[config.mk]
export PLATFORM = asap7
export DESIGN_NAME = modred_operand_mul_flat
export DESIGN_NICKNAME = d
export VERILOG_FILES = /design/src/rtl/modred_pkg.sv /design/src/rtl/modred_operand_mul_if.sv /design/src/rtl/modred_bitlen.sv /design/src/rtl/modred_operand_mul.sv /design/src/flat_wrapper.sv
export SDC_FILE = /design/constraint.sdc
export NUM_CORES = 1
export LEC_CHECK = 0
export BUFFER_PORTS_ARGS = -buffer_cell BUFx2_ASAP7_75t_R
export CORE_UTILIZATION = 40
export CORNER = BC
export CTS_CLUSTER_DIAMETER = 5
export DETAILED_ROUTE_END_ITERATION = 16
export MAX_ROUTING_LAYER = M5
export PLACE_DENSITY = 0.72
export SLEW_MARGIN = 20
export SYNTH_ARGS = -nofsm -noshare
export SYNTH_HDL_FRONTEND = slang
export SYNTH_SLANG_ARGS = --single-unit
[constraint.sdc]
# times in ps, capacitances in fF
create_clock -name clk_i -period 770 [get_ports clk_i]
set_input_delay 38.5 -clock clk_i [delete_from_list [all_inputs] [get_ports clk_i]]
set_output_delay 38.5 -clock clk_i [all_outputs]
set_load 1 [all_outputs]
[src/rtl/modred_pkg.sv]
// Shared types and defaults for the special-modulus reducer and its operand multiplier.
package modred_pkg;

  localparam int unsigned OPERAND_WIDTH = 32;
  localparam int unsigned DATA_LENGTH   = 2 * OPERAND_WIDTH;

  typedef enum logic [1:0] {
    IDLE = 2'd0,
    MUL  = 2'd1,
    DONE = 2'd2
  } opmul_state_t;

  // Width of the iteration counter for a given operand width.
  function automatic int unsigned opmul_cnt_width(int unsigned width);
    return (width > 1) ? $clog2(width) : 1;
  endfunction

endpackage

[src/rtl/modred_operand_mul_if.sv]
// Request/response bundle between the operand multiplier and its driver.
interface modred_operand_mul_if #(
  parameter int unsigned OPERAND_WIDTH = modred_pkg::OPERAND_WIDTH,
  parameter int unsigned DATA_LENGTH   = 2 * OPERAND_WIDTH
) ();

  logic                     start_i;
  logic [OPERAND_WIDTH-1:0] a_i;
  logic [OPERAND_WIDTH-1:0] b_i;
  logic [DATA_LENGTH-1:0]   m_i;
  logic                     ready_i;
  logic                     busy_o;
  logic                     valid_o;
  logic [DATA_LENGTH-1:0]   x_o;
  logic [DATA_LENGTH-1:0]   m_o;
  logic [DATA_LENGTH-1:0]   m_bl_o;

  modport master (
    output start_i, a_i, b_i, m_i, ready_i,
    input  busy_o, valid_o, x_o, m_o, m_bl_o
  );

  modport slave (
    input  start_i, a_i, b_i, m_i, ready_i,
    output busy_o, valid_o, x_o, m_o, m_bl_o
  );

endinterface

[src/rtl/modred_bitlen.sv]
// Bit length of a value: index of the highest set bit plus one, zero for zero.
module modred_bitlen #(
  parameter int unsigned DATA_LENGTH = modred_pkg::DATA_LENGTH
) (
  input  logic [DATA_LENGTH-1:0] i_value,
  output logic [DATA_LENGTH-1:0] o_bit_length
);

  // Ascending scan, so the highest set bit is the last one to write.
  always_comb begin
    o_bit_length = '0;
    for (int unsigned i = 0; i < DATA_LENGTH; i++) begin
      if (i_value[i]) begin
        o_bit_length = DATA_LENGTH'(i + 1);
      end
    end
  end

endmodule

[src/rtl/modred_operand_mul.sv]
// Iterative shift-add multiplier feeding {product, modulus, bit length} to the reducer.
// Define OPMUL_RADIX4_EN to retire two multiplier bits per cycle instead of one.
module modred_operand_mul
  import modred_pkg::*;
#(
  parameter int unsigned OPERAND_WIDTH = modred_pkg::OPERAND_WIDTH,
  parameter int unsigned DATA_LENGTH   = 2 * OPERAND_WIDTH
) (
  input  logic               clk_i,
  input  logic               rst_ni,
  modred_operand_mul_if.slave io_bus
);

  localparam int unsigned CNT_W = opmul_cnt_width(OPERAND_WIDTH);
`ifdef OPMUL_RADIX4_EN
  localparam int unsigned STEP  = 2;
`else
  localparam int unsigned STEP  = 1;
`endif
  localparam int unsigned ITERS = OPERAND_WIDTH / STEP;
  localparam logic [CNT_W-1:0] LAST_ITER = CNT_W'(ITERS - 1);

  if (DATA_LENGTH != 2 * OPERAND_WIDTH) begin : g_bad_data_length
    $error("DATA_LENGTH must equal 2*OPERAND_WIDTH");
  end
`ifdef OPMUL_RADIX4_EN
  if (OPERAND_WIDTH % 2 != 0) begin : g_odd_operand_width
    $error("OPERAND_WIDTH must be even for radix-4 operation");
  end
`endif

  opmul_state_t             r_state;
  logic [DATA_LENGTH-1:0]   r_a_sh;
  logic [OPERAND_WIDTH-1:0] r_b_sh;
  logic [DATA_LENGTH-1:0]   r_acc;
  logic [DATA_LENGTH-1:0]   r_x;
  logic [DATA_LENGTH-1:0]   r_m;
  logic [DATA_LENGTH-1:0]   r_m_bl;
  logic [CNT_W-1:0]         r_cnt;
  logic                     r_busy;
  logic                     r_valid;
`ifdef OPMUL_RADIX4_EN
  logic [DATA_LENGTH-1:0]   r_a3_sh;
`endif

  logic [DATA_LENGTH-1:0]   w_a_ext;
  logic [DATA_LENGTH-1:0]   w_m_bl;
  logic [DATA_LENGTH-1:0]   w_pp;
  logic [DATA_LENGTH-1:0]   w_acc_next;

  assign w_a_ext = DATA_LENGTH'(io_bus.a_i);

  modred_bitlen #(
    .DATA_LENGTH (DATA_LENGTH)
  ) u_bitlen (
    .i_value      (io_bus.m_i),
    .o_bit_length (w_m_bl)
  );

  // r_a_sh already carries a << cnt, so each partial product is a plain select.
  always_comb begin
    w_pp = '0;
`ifdef OPMUL_RADIX4_EN
    unique case (r_b_sh[1:0])
      2'b00:   w_pp = '0;
      2'b01:   w_pp = r_a_sh;
      2'b10:   w_pp = r_a_sh << 1;
      default: w_pp = r_a3_sh;
    endcase
`else
    if (r_b_sh[0]) begin
      w_pp = r_a_sh;
    end
`endif
    w_acc_next = r_acc + w_pp;
  end

  always_ff @(posedge clk_i) begin
    if (!rst_ni) begin
      r_state <= IDLE;
      r_a_sh  <= '0;
      r_b_sh  <= '0;
      r_acc   <= '0;
      r_x     <= '0;
      r_m     <= '0;
      r_m_bl  <= '0;
      r_cnt   <= '0;
      r_busy  <= 1'b0;
      r_valid <= 1'b0;
`ifdef OPMUL_RADIX4_EN
      r_a3_sh <= '0;
`endif
    end else begin
      unique case (r_state)
        IDLE: begin
          if (io_bus.start_i) begin
            r_a_sh  <= w_a_ext;
            r_b_sh  <= io_bus.b_i;
            r_m     <= io_bus.m_i;
            r_m_bl  <= w_m_bl;
            r_acc   <= '0;
            r_cnt   <= '0;
            r_busy  <= 1'b1;
            r_state <= MUL;
`ifdef OPMUL_RADIX4_EN
            r_a3_sh <= w_a_ext + (w_a_ext << 1);
`endif
          end
        end
        MUL: begin
          r_acc  <= w_acc_next;
          r_a_sh <= r_a_sh << STEP;
          r_b_sh <= r_b_sh >> STEP;
          r_cnt  <= r_cnt + CNT_W'(1);
`ifdef OPMUL_RADIX4_EN
          r_a3_sh <= r_a3_sh << STEP;
`endif
          if (r_cnt == LAST_ITER) begin
            r_x     <= w_acc_next;
            r_valid <= 1'b1;
            r_state <= DONE;
          end
        end
        DONE: begin
          if (io_bus.ready_i) begin
            r_valid <= 1'b0;
            r_busy  <= 1'b0;
            r_state <= IDLE;
          end
        end
        default: r_state <= IDLE;
      endcase
    end
  end

  assign io_bus.busy_o  = r_busy;
  assign io_bus.valid_o = r_valid;
  assign io_bus.x_o     = r_x;
  assign io_bus.m_o     = r_m;
  assign io_bus.m_bl_o  = r_m_bl;

endmodule

[src/flat_wrapper.sv]
// flat-port wrapper written by rule: the top's interface ports become plain ports
module modred_operand_mul_flat import modred_pkg::*;
#(
  parameter int unsigned OPERAND_WIDTH = modred_pkg::OPERAND_WIDTH,
  parameter int unsigned DATA_LENGTH   = 2 * OPERAND_WIDTH
)
  (clk_i, rst_ni, io_bus_start_i, io_bus_a_i, io_bus_b_i, io_bus_m_i, io_bus_ready_i, io_bus_busy_o, io_bus_valid_o, io_bus_x_o, io_bus_m_o, io_bus_m_bl_o);
  modred_operand_mul_if #(.OPERAND_WIDTH(OPERAND_WIDTH), .DATA_LENGTH(DATA_LENGTH)) io_bus_i ();
  input  logic clk_i;
  input  logic rst_ni;
  input wire logic [$bits(io_bus_i.start_i)-1:0] io_bus_start_i;
  input wire logic [$bits(io_bus_i.a_i)-1:0] io_bus_a_i;
  input wire logic [$bits(io_bus_i.b_i)-1:0] io_bus_b_i;
  input wire logic [$bits(io_bus_i.m_i)-1:0] io_bus_m_i;
  input wire logic [$bits(io_bus_i.ready_i)-1:0] io_bus_ready_i;
  output wire logic [$bits(io_bus_i.busy_o)-1:0] io_bus_busy_o;
  output wire logic [$bits(io_bus_i.valid_o)-1:0] io_bus_valid_o;
  output wire logic [$bits(io_bus_i.x_o)-1:0] io_bus_x_o;
  output wire logic [$bits(io_bus_i.m_o)-1:0] io_bus_m_o;
  output wire logic [$bits(io_bus_i.m_bl_o)-1:0] io_bus_m_bl_o;
  assign io_bus_i.start_i = io_bus_start_i;
  assign io_bus_i.a_i = io_bus_a_i;
  assign io_bus_i.b_i = io_bus_b_i;
  assign io_bus_i.m_i = io_bus_m_i;
  assign io_bus_i.ready_i = io_bus_ready_i;
  assign io_bus_busy_o = io_bus_i.busy_o;
  assign io_bus_valid_o = io_bus_i.valid_o;
  assign io_bus_x_o = io_bus_i.x_o;
  assign io_bus_m_o = io_bus_i.m_o;
  assign io_bus_m_bl_o = io_bus_i.m_bl_o;
  modred_operand_mul #(.OPERAND_WIDTH(OPERAND_WIDTH), .DATA_LENGTH(DATA_LENGTH)) u_core (.clk_i(clk_i), .rst_ni(rst_ni), .io_bus(io_bus_i));
endmodule
# [Word-level counts from Yosys, hierarchy flattened]
# Cells that the tools add are included.
[word_totals] reg_bits=361 output_inout_bits=194
[classes] n_addsub=2 n_eq_ne=6 mux=82 reduce_logical=10
[op_table] cell="$mux 64" count=66
[op_table] cell="$pmux 64 s2" count=2
[op_table] cell="$add 64x64->64" count=1
[op_table] cell="$pmux 32 s2" count=1
[op_table] cell="$mux 32" count=1
[op_table] cell="$pmux 5 s2" count=1
[op_table] cell="$reduce_and 3->1" count=3
[op_table] cell="$mux 2" count=3
[op_table] cell="$pmux 2 s3" count=1
[op_table] cell="$reduce_and 2->1" count=3
[op_table] cell="$reduce_bool 2->1" count=3
[op_table] cell="$add 5x1->5 const B" count=1
[op_table] cell="$eq 5x5->1 const B" count=1
[op_table] cell="$mux 5" count=1
[op_table] cell="$mux 1" count=4
[op_table] cell="$ne 2x2->1 const B" count=2
[op_table] cell="$pmux 1 s2" count=2
[op_table] cell="$eq 2x1->1 const B" count=1
[op_table] cell="$eq 2x2->1 const B" count=1
[op_table] cell="$logic_not 2->1" count=1
[op_table] cell="$ne 2x1->1 const B" count=1

# [Depth between registers and ports, before layout]
# Gate-level depths: netlist of run 1.
[logic_depth] word_depth=64 ltp_mapped=28 mapped_depth_nobuf=19

# [Cells and area by module]
# A second synthesis of run 1 with hierarchy kept.
[hier_totals] hier_cells=3063 area_unflattened_um2=372.592
[by_module_without_submodules] module="modred_operand_mul" n_inst=1 cells_per_inst=2852 area_per_inst_um2=354.950
[by_module_without_submodules] module="modred_bitlen" n_inst=1 cells_per_inst=211 area_per_inst_um2=17.642

# [Worst setup path before layout of run 1]
# OpenSTA, ideal clock, no wires.
[synth_timing] path_kind="register -> register" from="register u_core.r_b_sh[0]" to="register u_core.r_acc[56]" setup_ps=9.2 arrival_ps=612.7 required_ps=760.8 setup_slack_ps=148.1 path_stages_with_launch=29 n_path_buf=9 synth_period_minus_slack_ps=621.9 cell_sequence="DFFHQNx1 BUFx6f BUFx12f BUFx12f BUFx6f BUFx4f BUFx3 BUFx2 BUFx2 BUFx2 OR3x1 INVx1 FAx1 AOI221x1 AO22x2 OA211x2 AND4x2 NOR2x2 OAI21x1 AO21x2 OR2x2 AO21x2 AO21x2 AO21x2 AO21x1 AO221x2 AO21x2 XNOR2x1 AO32x1"
[synth_via] elab_chain_cells=3
[synth_lines] item="start, declared" line="modred_operand_mul.sv:34" text="logic [OPERAND_WIDTH-1:0] r_b_sh;"
[synth_lines] item="start signal, assigned" line="modred_operand_mul.sv:98" text="r_b_sh <= io_bus.b_i;"
[synth_lines] item="start signal, assigned" line="modred_operand_mul.sv:113" text="r_b_sh <= r_b_sh >> STEP;"
[synth_lines] item="$mux 64" line="modred_operand_mul.sv:71" text="if (r_b_sh[0]) begin"
[synth_lines] item="$add 64x64->64" line="modred_operand_mul.sv:75" text="w_acc_next = r_acc + w_pp;"
[synth_lines] item="$pmux 64 s2" line="modred_operand_mul.sv:94" text="unique case (r_state)"
[synth_lines] item="end signal, assigned" line="modred_operand_mul.sv:111" text="r_acc <= w_acc_next;"
[synth_lines] item="end, declared" line="modred_operand_mul.sv:35" text="logic [DATA_LENGTH-1:0] r_acc;"
# Every way passes these cells.
# A chain may end at the register's enable or synchronous reset.

# [Final worst setup path of run 1]
# Same ends and word-level chain as after synthesis.

==> results of run 1 <==
Yosys cell counts (23+ instances only):
library cell          instances
AND2x2_ASAP7_75t_R          164
AND3x1_ASAP7_75t_R           33
AO21x1_ASAP7_75t_R          124
AO32x1_ASAP7_75t_R           63
AOI211x1_ASAP7_75t_R         68
AOI21x1_ASAP7_75t_R          33
BUFx2_ASAP7_75t_R           186
DFFHQNx1_ASAP7_75t_R        303
INVx1_ASAP7_75t_R           253
MAJx2_ASAP7_75t_R            23
NAND2x1_ASAP7_75t_R         151
NOR2x1_ASAP7_75t_R           93
OA211x2_ASAP7_75t_R         186
OA21x2_ASAP7_75t_R           36
OAI22x1_ASAP7_75t_R          55
OR2x2_ASAP7_75t_R           116
OR3x1_ASAP7_75t_R            37
XNOR2x2_ASAP7_75t_R          89
XOR2x2_ASAP7_75t_R           25
registers in the layout (all words and copies together), names as in the netlist:
| register | flops |
|---|---|
| u_core.r_a_sh | 64 |
| u_core.r_state | 2 |
| u_core.io_bus.x_o | 64 |
| u_core.io_bus.valid_o | 1 |
| u_core.r_acc | 64 |
| u_core.r_cnt | 5 |
| u_core.io_bus.m_bl_o | 7 |
| u_core.io_bus.m_o | 63 |
| u_core.r_b_sh | 32 |
| u_core.io_bus.busy_o | 1 |
worst max-delay path by stage:
stage	from	end	slack, ps	depth (start not counted)
final	u_core.r_b_sh[0]	u_core.r_acc[56]	211	19
after detailed placement	u_core.r_b_sh[0]	u_core.r_acc[56]	227	19
after global placement	u_core.r_b_sh[0]	u_core.r_acc[56]	233	19
after floorplan	u_core.r_b_sh[0]	u_core.r_acc[56]	148	28
after global routing	u_core.r_b_sh[0]	u_core.r_acc[60]	197	19
after CTS	u_core.r_b_sh[0]	u_core.r_acc[56]	223	19
final cells by class:
type	instances	area, µm²	share of cell area [%]
tie	57	2.493	0.7873
tap	238	6.940	2.192
clock inverter	18	3.835	1.211
timing repair buffer	446	33.40	10.55
sequential	303	88.38	27.91
clock buffer	61	17.09	5.396
multi-input combinational	1393	153.4	48.46
inverter	253	11.08	3.499
power groups by stage:
stage                     Clock [mW]  Combinational, mW  Sequential (mW)
final                          0.988              0.217            0.650
after global placement             0              0.193            0.664
after CTS                      0.995              0.214            0.650
after floorplan                    0              0.166            0.656
after global routing            1.02              0.227            0.651
after detailed placement           0              0.195            0.665
repair_timing:
| item | in CTS | in global routing |
|---|---|---|
| endpoints found under the hold margin | 117 | 0 |
| hold buffers | 162 | 0 |
| resized for setup | 0 | 0 |
| setup buffers | 0 | 0 |
logic make-up after synthesis:
kind of cell,count (synthesis),share of synthesized area [%]
and+or+nand+nor,624,20.56
buffers and inverters,454,9.876
xor gates and xnor gates,118,7.076
AOI/OAI and AO/OA,627,28.34
other,1,0.01631
DFF,303,32.94
adders and majority gates,24,1.201
placed cells by master, fill, tap and decap left out, types with 21 or more instances in the layout:
cell type	instances
AOI21x1_ASAP7_75t_R	33
NOR2x1_ASAP7_75t_R	93
TIELOx1_ASAP7_75t_R	57
DFFHQNx1_ASAP7_75t_R	302
INVx1_ASAP7_75t_R	252
MAJx2_ASAP7_75t_R	23
OR3x1_ASAP7_75t_R	37
OAI22x1_ASAP7_75t_R	55
AO21x1_ASAP7_75t_R	124
AND3x1_ASAP7_75t_R	32
AO32x1_ASAP7_75t_R	63
NAND2x1_ASAP7_75t_R	150
OAI21x1_ASAP7_75t_R	21
OA211x2_ASAP7_75t_R	186
BUFx16f_ASAP7_75t_R	41
OR2x2_ASAP7_75t_R	116
BUFx2_ASAP7_75t_R	433
AOI211x1_ASAP7_75t_R	68
XOR2x2_ASAP7_75t_R	25
OA21x2_ASAP7_75t_R	36
XNOR2x2_ASAP7_75t_R	89
AND2x2_ASAP7_75t_R	164
critical path: cells and delay by family (launching register included):
family | cells | cell delay (ps)
AO/OA/AOI/OAI | 12 | 280
flip-flops | 1 | 91
AND/OR/NAND/NOR | 4 | 70
adder cells (fa/ha/maj) | 1 | 39
XOR/XNOR | 1 | 15
buffers and inverters | 1 | 13
layer usage:
metal / vias up / part of all wire [%] / track usage [%]
M1: 7920 / - / -
M2: 10910 / 38 / 21.81
M3: 1172 / 47 / 18.83
M4: 201 / 11 / 2.924
M5: 0 / 3.7 / 2.253
M6: 0 / 0 / -
M7: - / 0 / -
==> implementation parameters, run 1 <==
Parameter                              Value

Status
  Result of the run    completed

Route
  Remaining number of nets flagged by the antenna check after routing    0
  Routed WL per cell    between 2 and 2.5 µm
  Pre-Repair DR Iteration Count    4
  M4 Routed Length    687 µm
  Vias after detailed routing    20,200
  DRC violations left    0
  Final WL    6242 µm
  Violation count after the first detailed-routing iteration    549
  Vias per cell    7.295
  M3 wire length    2930 µm
  Total routed wire length on the M2 layer    2394 µm

Synthesis
  Main synth FF type    DFFHQNx1_ASAP7_75t_R
  Top cells by area in the synthesized netlist    DFFHQNx1_ASAP7_75t_R (33%), OA211x2_ASAP7_75t_R (8.1%), AND2x2_ASAP7_75t_R (5.3%), XNOR2x2_ASAP7_75t_R (5.3%), BUFx2_ASAP7_75t_R (5.1%)
  Area share of the largest cell type after synthesis    32.94%
  Syn avg cell area    0.1247 µm²
  Asr flop ratio synth    0%
  Synth cell types    47
  Seq/Total Area, Yosys    32.94%
  Flop and latch count out of synthesis    just over 300
  Area of the mapped netlist    268.3 µm²
  Yosys warning count    1
  Cell taking the most area after synthesis    DFFHQNx1_ASAP7_75t_R
  Post-Synthesis Cells    2,151

Setup path
  R2r worst-path depth    19
  Largest stage delay on the critical path    91 ps
  Cells along the critical path    OR3x1 -> INVx1 -> FAx1 -> AOI221x1 -> AO22x2 -> OA211x2 -> AND4x2 -> NOR2x2 -> OAI21x1 -> AO21x2 -> OR2x2 -> AO21x2 -> AO21x2 -> AO21x2 -> AO21x1 -> AO221x2 -> AO21x2 -> XNOR2x1 -> AO32x1
  Arrival @ worst endpoint    624 ps
  WP data required    835 ps
  Launch instance of the worst register-to-register path    u_core.r_b_sh[0]
  Crit start category    flip-flop
  Capturing element type of the critical path    flip-flop
  Crit path max fanout    57
  Category of the most critical setup path    reg -> reg
  Cell with the biggest individual delay on the critical path    DFFHQNx3_ASAP7_75t_R
  Minimum setup slack among reg-to-reg paths    211 ps
  Crit Reg-Reg Endpoint    u_core.r_acc[56]
  Most used cell, CP    AO21x2_ASAP7_75t_R

Timing
  Final max-slew violation count    0
  Total Negative Setup Slacks    0 ps
  Final hold violation count    0
  Final period util    between 70 and 80%
  Final setup vio count    0
  Unrepaired setup endpoints after global routing    false
  Worst max-slew margin expressed relative to the limit    20.69%
  Final-layout worst hold slack    4.546 ps
  Slack of the critical path    211.2 ps
  Maximum achievable frequency    between 1500 and 2000 MHz
  Clock period minus final worst setup slack    558.8 ps
  Maximum clock skew at final layout    9.603 ps
  Transition time at the pin with the least slew margin    approximately 250 ps

Place
  Total cell area at the placement stage    approximately 280 µm²
  DP HPWL    4287 µm
  Count of buffers from port buffering    268
  Final GP Congestion    around 0.64
  Worst slack at placement    ~230 ps
  DP Cell Count    2,526

Power
  Part of the total power dissipated in sequential elements    35.1%
  Overall power after layout    1.855 mW
  Leakage power    approximately 200 nW
  Clock Power Share    53.3%
  Sw Pwr    0.4699 mW
  Combinational Power Share    11.7%
  Total internal power    1.385 mW
  Sw Ratio    25.34%
  Pwr Density    5857 nW/µm²
  Max rail drop VDD    2632 µV

CTS
  Clock Sinks    303
  Number of H-tree levels    2
  TritonCTS clock tree    built
  Clock Root Buffer    BUFx8_ASAP7_75t_R
  Buffers from clock root to sink, at most    3
  Total CTS buffers    44
  Clock input transition at the sequential cells of the worst setup and hold paths    10 ps
  Clock Latency Late Sink    76 ps

Flow run
  Max-cap violation count    0

Global route
  Overflow left after global routing    0
  Global-route wire length before repair    9656 µm
  Vias in the first global route    19,110
  Combined global-route utilization of all metal layers    between 10% and 20%
  Pin count of the biggest net entering global routing    118

Min path
  Hold Path Cell Cnt    4
  Class of the worst hold path    in -> reg
  Startpoint of the most critical hold path    io_bus_m_i[15]
  Endpoint, Worst Hold    u_core.io_bus.m_o[15]

Cells and area
  Proportion of layout cells with a drive suffix above 1    47.18%
  Area of all placed cells without fillers    316.7 µm²
  Number of diodes added for antenna fixing    0
  Number of standard cells in the final layout excluding fillers    2,769
  Relative area change from synthesis to final layout    18.04%
  Utilization after layout    between 40% and 50%
  Filler cells    3,132
  Nets    2,631

Die
  Initial core utilization    around two fifths
  Height of the chip    approximately 28 µm
  Die Footprint    778.2 µm²
  Horizontal extent of the die    27.90 µm
  Count of standard-cell rows    95
  # IOs    326
  Core outline area    663.5 µm²
No activity file was read; power rests on OpenSTA's default activity.
==> run 2, diff against run 1 <==
Settings changed: PLACE_DENSITY 0.72 to 0.74.
Clock period 770 ps to 480 ps, I/O delays scaled along.
==> implementation parameters, run 2 (synthesized netlist as in run 1, its figures left out) <==
Parameter                              Value

Status
  Result of the run    completed

Cells and area
  Number of diodes added for antenna fixing    0
  Filler cells    2,977
  Nets    ~2,800
  Number of standard cells in the final layout excluding fillers    2,977
  Relative area change from synthesis to final layout    24.91%
  Most frequent cells in the layout    BUFx2_ASAP7_75t_R (625), DFFHQNx1_ASAP7_75t_R (302), INVx1_ASAP7_75t_R (251)
  Most common cell after layout, fill and taps aside    BUFx2_ASAP7_75t_R
  Proportion of layout cells with a drive suffix above 1    between 50% and 60%
  Area of all placed cells without fillers    335.1 µm²

Timing
  Slack of the critical path    15.05 ps
  Final-layout worst hold slack    4.710 ps
  Maximum achievable frequency    2151 MHz
  Worst max-slew margin expressed relative to the limit    11.02%
  Maximum clock skew at final layout    10.26 ps
  Final setup vio count    0
  Final hold violation count    0
  Transition time at the pin with the least slew margin    284.7 ps
  Clock period minus final worst setup slack    464.9 ps
  Final max-slew violation count    0
  Final period util    96.86%

Route
  Vias after detailed routing    21,460
  DRC violations left    0
  Vias per cell    between 7 and 8
  Routed WL per cell    around 2.2 µm
  Pre-Repair DR Iteration Count    4
  Final WL    6513 µm
  Violation count after the first detailed-routing iteration    485
  Remaining number of nets flagged by the antenna check after routing    0

Power
  Leakage power    218.5 nW
  Overall power after layout    around 3.2 mW
  Max rail drop VDD    4438 µV
  Pwr Density    9595 nW/µm²

Setup path
  Crit path max fanout    30
  Capturing element type of the critical path    flip-flop
  Most used cell, CP    AO21x2_ASAP7_75t_R
  Cells along the critical path    BUFx3 -> AO21x1 -> OA33x2 -> AOI221x1 -> AO21x1 -> AO221x1 -> AO21x2 -> AO21x2 -> AO21x2 -> AO31x2 -> AO32x1 -> AO32x1 -> AND4x2 -> NOR2x1 -> OA21x2 -> AND4x1 -> OR3x2
  Largest stage delay on the critical path    54 ps
  Arrival @ worst endpoint    527 ps
  Category of the most critical setup path    reg -> reg
  Crit start category    flip-flop
  Cell with the biggest individual delay on the critical path    DFFHQNx3_ASAP7_75t_R
  WP data required    ~540 ps

Global route
  Pin count of the biggest net entering global routing    107
  Global-route wire length before repair    slightly above 10,000 µm
  Vias in the first global route    20,380
  Overflow left after global routing    0
  Combined global-route utilization of all metal layers    12.81%

CTS
  Number of H-tree levels    2
  Clock Root Buffer    BUFx8_ASAP7_75t_R
  Clock Latency Late Sink    about 79 ps
  Total CTS buffers    47
  TritonCTS clock tree    built
  Clock input transition at the sequential cells of the worst setup and hold paths    10 ps
  Clock Sinks    303
  Buffers from clock root to sink, at most    3

Place
  Count of buffers from port buffering    268
  Worst slack at placement    between 15 and 20 ps
  Total cell area at the placement stage    284.1 µm²
  Final GP Congestion    about 0.65
  DP Cell Count    ~2,500
  DP HPWL    4266 µm

Die
  Die Footprint    between 700 and 800 µm²
  Initial core utilization    40.43%
  # IOs    326
  Height of the chip    27.90 µm
  Core outline area    663.5 µm²
  Horizontal extent of the die    27.90 µm
  Count of standard-cell rows    95

Flow run
  Max-cap violation count    0

Min path
  Class of the worst hold path    in -> reg
[run 2: changes by cell type in the layout (fill, tap and decap cells not counted), moves of 3 or more]
cell                      before  now
INVx6_ASAP7_75t_R              1    6
BUFx12_ASAP7_75t_R             8    1
CKINVDCx6p67_ASAP7_75t_R       2    5
BUFx6f_ASAP7_75t_R             3    9
BUFx24_ASAP7_75t_R             3    7
CKINVDCx10_ASAP7_75t_R         0    4
BUFx2_ASAP7_75t_R            433  625
[run 2: path summary, 6_finish.rpt]
kind	startpoint	end	slack, ps	cells past startpoint
worst max-delay path	u_core.r_b_sh[0]	u_core.io_bus.x_o[61]	15	17
worst min-delay path	io_bus_a_i[18]	u_core.r_a_sh[18]	5	6
worst max register to register	u_core.r_b_sh[0]	u_core.io_bus.x_o[61]	15	17
worst min register to register	u_core.r_b_sh[24]	u_core.r_b_sh[24]	40	1
[run 2: what timing repair did]
item | in CTS | in global routing
hold buffers | 358 | 0
setup buffers | 0 | 1
setup endpoints to repair | 0 | 1
resized for setup | 0 | 0
hold endpoints to repair | 137 | 0
[run 2: critical path: cells and delay by family, from the launching register on]
kind | cells | cell delay [ps]
AO/OA/AOI/OAI | 12 | 285
AND/OR/NAND/NOR | 4 | 64
flip-flops | 1 | 54
buffers and inverters | 1 | 40
[run 2: where the power goes]
part	switching (mW)	total, mW	internal (mW)
Clock	0.637	1.78	1.14
Sequential	0.0317	1.04	1.00
Combinational	0.196	0.398	0.202
Total	0.865	3.21	2.35
[run 2: cell type report]
| cell class | instances | area, µm² | share of cell area (%) |
|---|---|---|---|
| Multi-Input combinational cell | 1393 | 153.5 | 45.81 |
| Sequential cell | 303 | 88.38 | 26.38 |
| Timing Repair Buffer | 645 | 47.84 | 14.28 |
| Clock buffer | 57 | 17.88 | 5.335 |
| Inverter | 253 | 11.10 | 3.311 |
| Clock inverter | 31 | 6.955 | 2.076 |
| Tap cell | 238 | 6.940 | 2.071 |
| Tie cell | 57 | 2.493 | 0.7441 |
[run 2: per-stage QoR]
step,util (%),setup TNS [ps]
after floorplan,-,-1486
after global placement,42.82,0
after detailed placement,42.82,0
after CTS,50.49,0
after global routing,50.50,-0.1665
final,50.50,0
[run 2: layer usage]
| metal | wire length, µm | share of wire [%] | vias to the layer above | track usage, % |
|---|---|---|---|---|
| M1 | - | - | 8331 | - |
| M5 | 231 | 3.5 | 0 | 2.492 |
| M7 | 0 | 0 | - | - |
| M3 | 3165 | 49 | 1372 | 20.59 |
| M4 | 706 | 11 | 211 | 2.440 |
| M6 | 0 | 0 | 0 | - |
| M2 | 2409 | 37 | 11550 | 22.24 |
==> run 3, diff against run 2 <==
Settings changed: ABC_AREA set to 1, PLACE_DENSITY 0.74 to 0.75.
==> implementation parameters, run 3 <==
Parameter                              Value

Timing
  Clock period minus final worst setup slack    464.3 ps
  Final setup vio count    0
  Transition time at the pin with the least slew margin    ~240 ps
  Maximum achievable frequency    2154 MHz
  Worst max-slew margin expressed relative to the limit    25.79%
  Slack of the critical path    15.65 ps
  Total Negative Setup Slacks    0 ps
  Final hold violation count    0
  Final-layout worst hold slack    3.932 ps
  Maximum clock skew at final layout    9.119 ps
  Unrepaired setup endpoints after global routing    false
  Final max-slew violation count    0
  Final period util    a little over nine tenths

Die
  Height of the chip    approximately 28 µm
  Core outline area    649.6 µm²
  Initial core utilization    about two fifths
  Die Footprint    764.7 µm²
  Count of standard-cell rows    94
  Horizontal extent of the die    27.65 µm
  # IOs    326

Power
  Combinational Power Share    13.7%
  Leakage power    219.9 nW
  Part of the total power dissipated in sequential elements    33.6%
  Sw Ratio    25.26%
  Clock Power Share    a little over half
  Max rail drop VDD    4545 µV
  Sw Pwr    0.7743 mW
  Overall power after layout    3.065 mW
  Total internal power    around 2.3 mW
  Pwr Density    9371 nW/µm²

Global route
  Overflow left after global routing    0
  Pin count of the biggest net entering global routing    125
  Global-route wire length before repair    10,450 µm
  Vias in the first global route    20,850
  Combined global-route utilization of all metal layers    13.46%

Min path
  Hold Path Cell Cnt    5
  Endpoint, Worst Hold    u_core.r_a_sh[26]
  Class of the worst hold path    in -> reg
  Startpoint of the most critical hold path    io_bus_a_i[26]

Setup path
  Largest stage delay on the critical path    41 ps
  Cells along the critical path    BUFx6f -> OR3x1 -> NAND2x1 -> OA211x2 -> NOR2x1 -> AND2x2 -> AO21x1 -> AO21x1 -> AO21x1 -> AO21x1 -> AO21x1 -> AO21x2 -> AOI21x1 -> OAI21x1 -> AOI21x1 -> OAI21x1 -> AO21x2 -> AO21x2 -> AO21x1 -> XOR2x2 -> AND2x2 -> OA21x2
  Cell with the biggest individual delay on the critical path    DFFHQNx1_ASAP7_75t_R
  Minimum setup slack among reg-to-reg paths    16 ps
  Most used cell, CP    AO21x1_ASAP7_75t_R
  Crit start category    flip-flop
  Crit path max fanout    8
  Crit Reg-Reg Endpoint    u_core.r_acc[54]
  R2r worst-path depth    22
  Arrival @ worst endpoint    525 ps
  Capturing element type of the critical path    flip-flop
  Launch instance of the worst register-to-register path    u_core.r_b_sh[0]
  WP data required    540 ps
  Category of the most critical setup path    reg -> reg

Place
  DP Cell Count    2,699
  Total cell area at the placement stage    approximately 280 µm²
  Count of buffers from port buffering    268
  DP HPWL    4381 µm
  Worst slack at placement    5.286 ps
  Final GP Congestion    0.6780

Synthesis
  Cell taking the most area after synthesis    DFFHQNx1_ASAP7_75t_R
  Area share of the largest cell type after synthesis    33.56%
  Most common cell in the synthesized netlist    INVx1_ASAP7_75t_R
  Seq/Total Area, Yosys    between 30 and 40%
  Syn avg cell area    roughly 0.11 µm²
  Asr flop ratio synth    0%
  Top cells by area in the synthesized netlist    DFFHQNx1_ASAP7_75t_R (34%), OA21x2_ASAP7_75t_R (11%), AO21x1_ASAP7_75t_R (8.1%), AND2x2_ASAP7_75t_R (7.2%), INVx1_ASAP7_75t_R (6.4%)
  Area of the mapped netlist    263.3 µm²
  Synth cell types    36
  Post-Synthesis Cells    2,305
  Flop and latch count out of synthesis    roughly 300
  Main synth FF type    DFFHQNx1_ASAP7_75t_R
  Yosys warning count    1
  Most frequent cells after synthesis    INVx1_ASAP7_75t_R (386), DFFHQNx1_ASAP7_75t_R (303), OA21x2_ASAP7_75t_R (289)

CTS
  Clock Root Buffer    BUFx8_ASAP7_75t_R
  Clock Latency Late Sink    74 ps
  Buffers from clock root to sink, at most    3
  Total CTS buffers    44
  Number of H-tree levels    2
  Clock Sinks    303
  Clock input transition at the sequential cells of the worst setup and hold paths    10 ps
  TritonCTS clock tree    built

Route
  Final WL    6710 µm
  Remaining number of nets flagged by the antenna check after routing    0
  Violation count after the first detailed-routing iteration    493
  Pre-Repair DR Iteration Count    4
  Vias per cell    6.938
  Vias after detailed routing    approximately 22,000
  DRC violations left    0
  Routed WL per cell    2.148 µm

Status
  Result of the run    completed

Flow run
  Max-cap violation count    0

Cells and area
  Relative area change from synthesis to final layout    24.26%
  Filler cells    just over 3,000
  Most frequent cells in the layout    BUFx2_ASAP7_75t_R (610), INVx1_ASAP7_75t_R (381), DFFHQNx1_ASAP7_75t_R (302)
  Proportion of layout cells with a drive suffix above 1    a little under half
  Nets    2,987
  Utilization after layout    between 50% and 60%
  Number of standard cells in the final layout excluding fillers    3,124
  Area of all placed cells without fillers    about 330 µm²
  Most common cell after layout, fill and taps aside    BUFx2_ASAP7_75t_R
  Number of diodes added for antenna fixing    0
## run 3: cell count changes after synthesis, moves of 63 or more
cell and change:
INVx1_ASAP7_75t_R +133, AOI211x1_ASAP7_75t_R -63, AND3x1_ASAP7_75t_R +66, OA21x2_ASAP7_75t_R +253, AO21x1_ASAP7_75t_R +119, NAND2x1_ASAP7_75t_R -76, OA211x2_ASAP7_75t_R -139, OR2x2_ASAP7_75t_R -113
## run 3: how the worst max path moves through the flow
stage / startpoint / to / slack [ps] / cells after the start
2_1_floorplan: u_core.r_b_sh[0] / u_core.r_acc[54] / 35 / 22
3_3_place_gp: u_core.r_b_sh[0] / u_core.r_acc[54] / 9 / 22
3_5_place_dp: u_core.r_b_sh[0] / u_core.r_acc[54] / 5 / 22
4_1_cts: u_core.r_b_sh[0] / u_core.r_acc[54] / 4 / 22
5_1_grt: u_core.r_b_sh[0] / u_core.r_acc[56] / 0.5 / 22
6_report: u_core.r_b_sh[0] / u_core.r_acc[54] / 16 / 22
## run 3: worst max-delay path: cells and delay by family, from the launching register on
| family | cells | cell delay (ps) |
|---|---|---|
| flip-flops | 1 | 41 |
| XOR/XNOR | 1 | 25 |
| AND/OR/NAND/NOR | 5 | 79 |
| buffers and inverters | 1 | 20 |
| AO/OA/AOI/OAI | 15 | 282 |
## run 3: cell type report
cell class	instances	area [µm²]	share of cell area [%]
tie cells	57	2.493	0.7622
clock inverters	19	3.572	1.092
inverters	388	17.10	5.228
flip-flops and latches	303	88.37	27.01
multi-input cells	1428	144.3	44.12
well taps	236	6.882	2.104
clock buffers	61	17.64	5.393
repair buffers	632	46.73	14.29
## run 3: logic make-up (layout without fill, tap and decap cells)
kind of cell | count (synthesis) | count (layout) | share of synthesized area, %
AND/OR/NAND/NOR | 558 | 558 | 18.71
buffers and inverters | 573 | 1100 | 11.61
adder cells (fa/ha/maj) | 1 | 1 | 0.07754
other | 1 | 57 | 0.01661
XOR/XNOR | 73 | 73 | 4.453
flip-flops | 303 | 303 | 33.56
AO/OA/AOI/OAI | 796 | 796 | 31.57
## run 3: timing repair
item | in CTS | in global routing
resized for setup | 0 | 4
setup buffers | 0 | 4
endpoints found under the setup margin | 0 | 7
endpoints found under the hold margin | 134 | 2
hold buffers | 339 | 2
## run 3: layer usage
layer	global-route usage (%)	up-vias	wire length, µm
M6	-	0	0
M4	4.387	220	884
M2	22.33	11400	2370
M3	21.36	1483	3250
M5	2.238	0	205
M7	-	-	0
M1	-	8568	-
## run 3: power by group through the flow
stage	sequential [mW]	clock (mW)	combinational, mW
global placement	1.05	0	0.339
detailed placement	1.05	0	0.342
CTS	1.03	1.62	0.410
finish	1.03	1.61	0.420
floorplan	1.05	0	0.277
global route	1.03	1.66	0.437
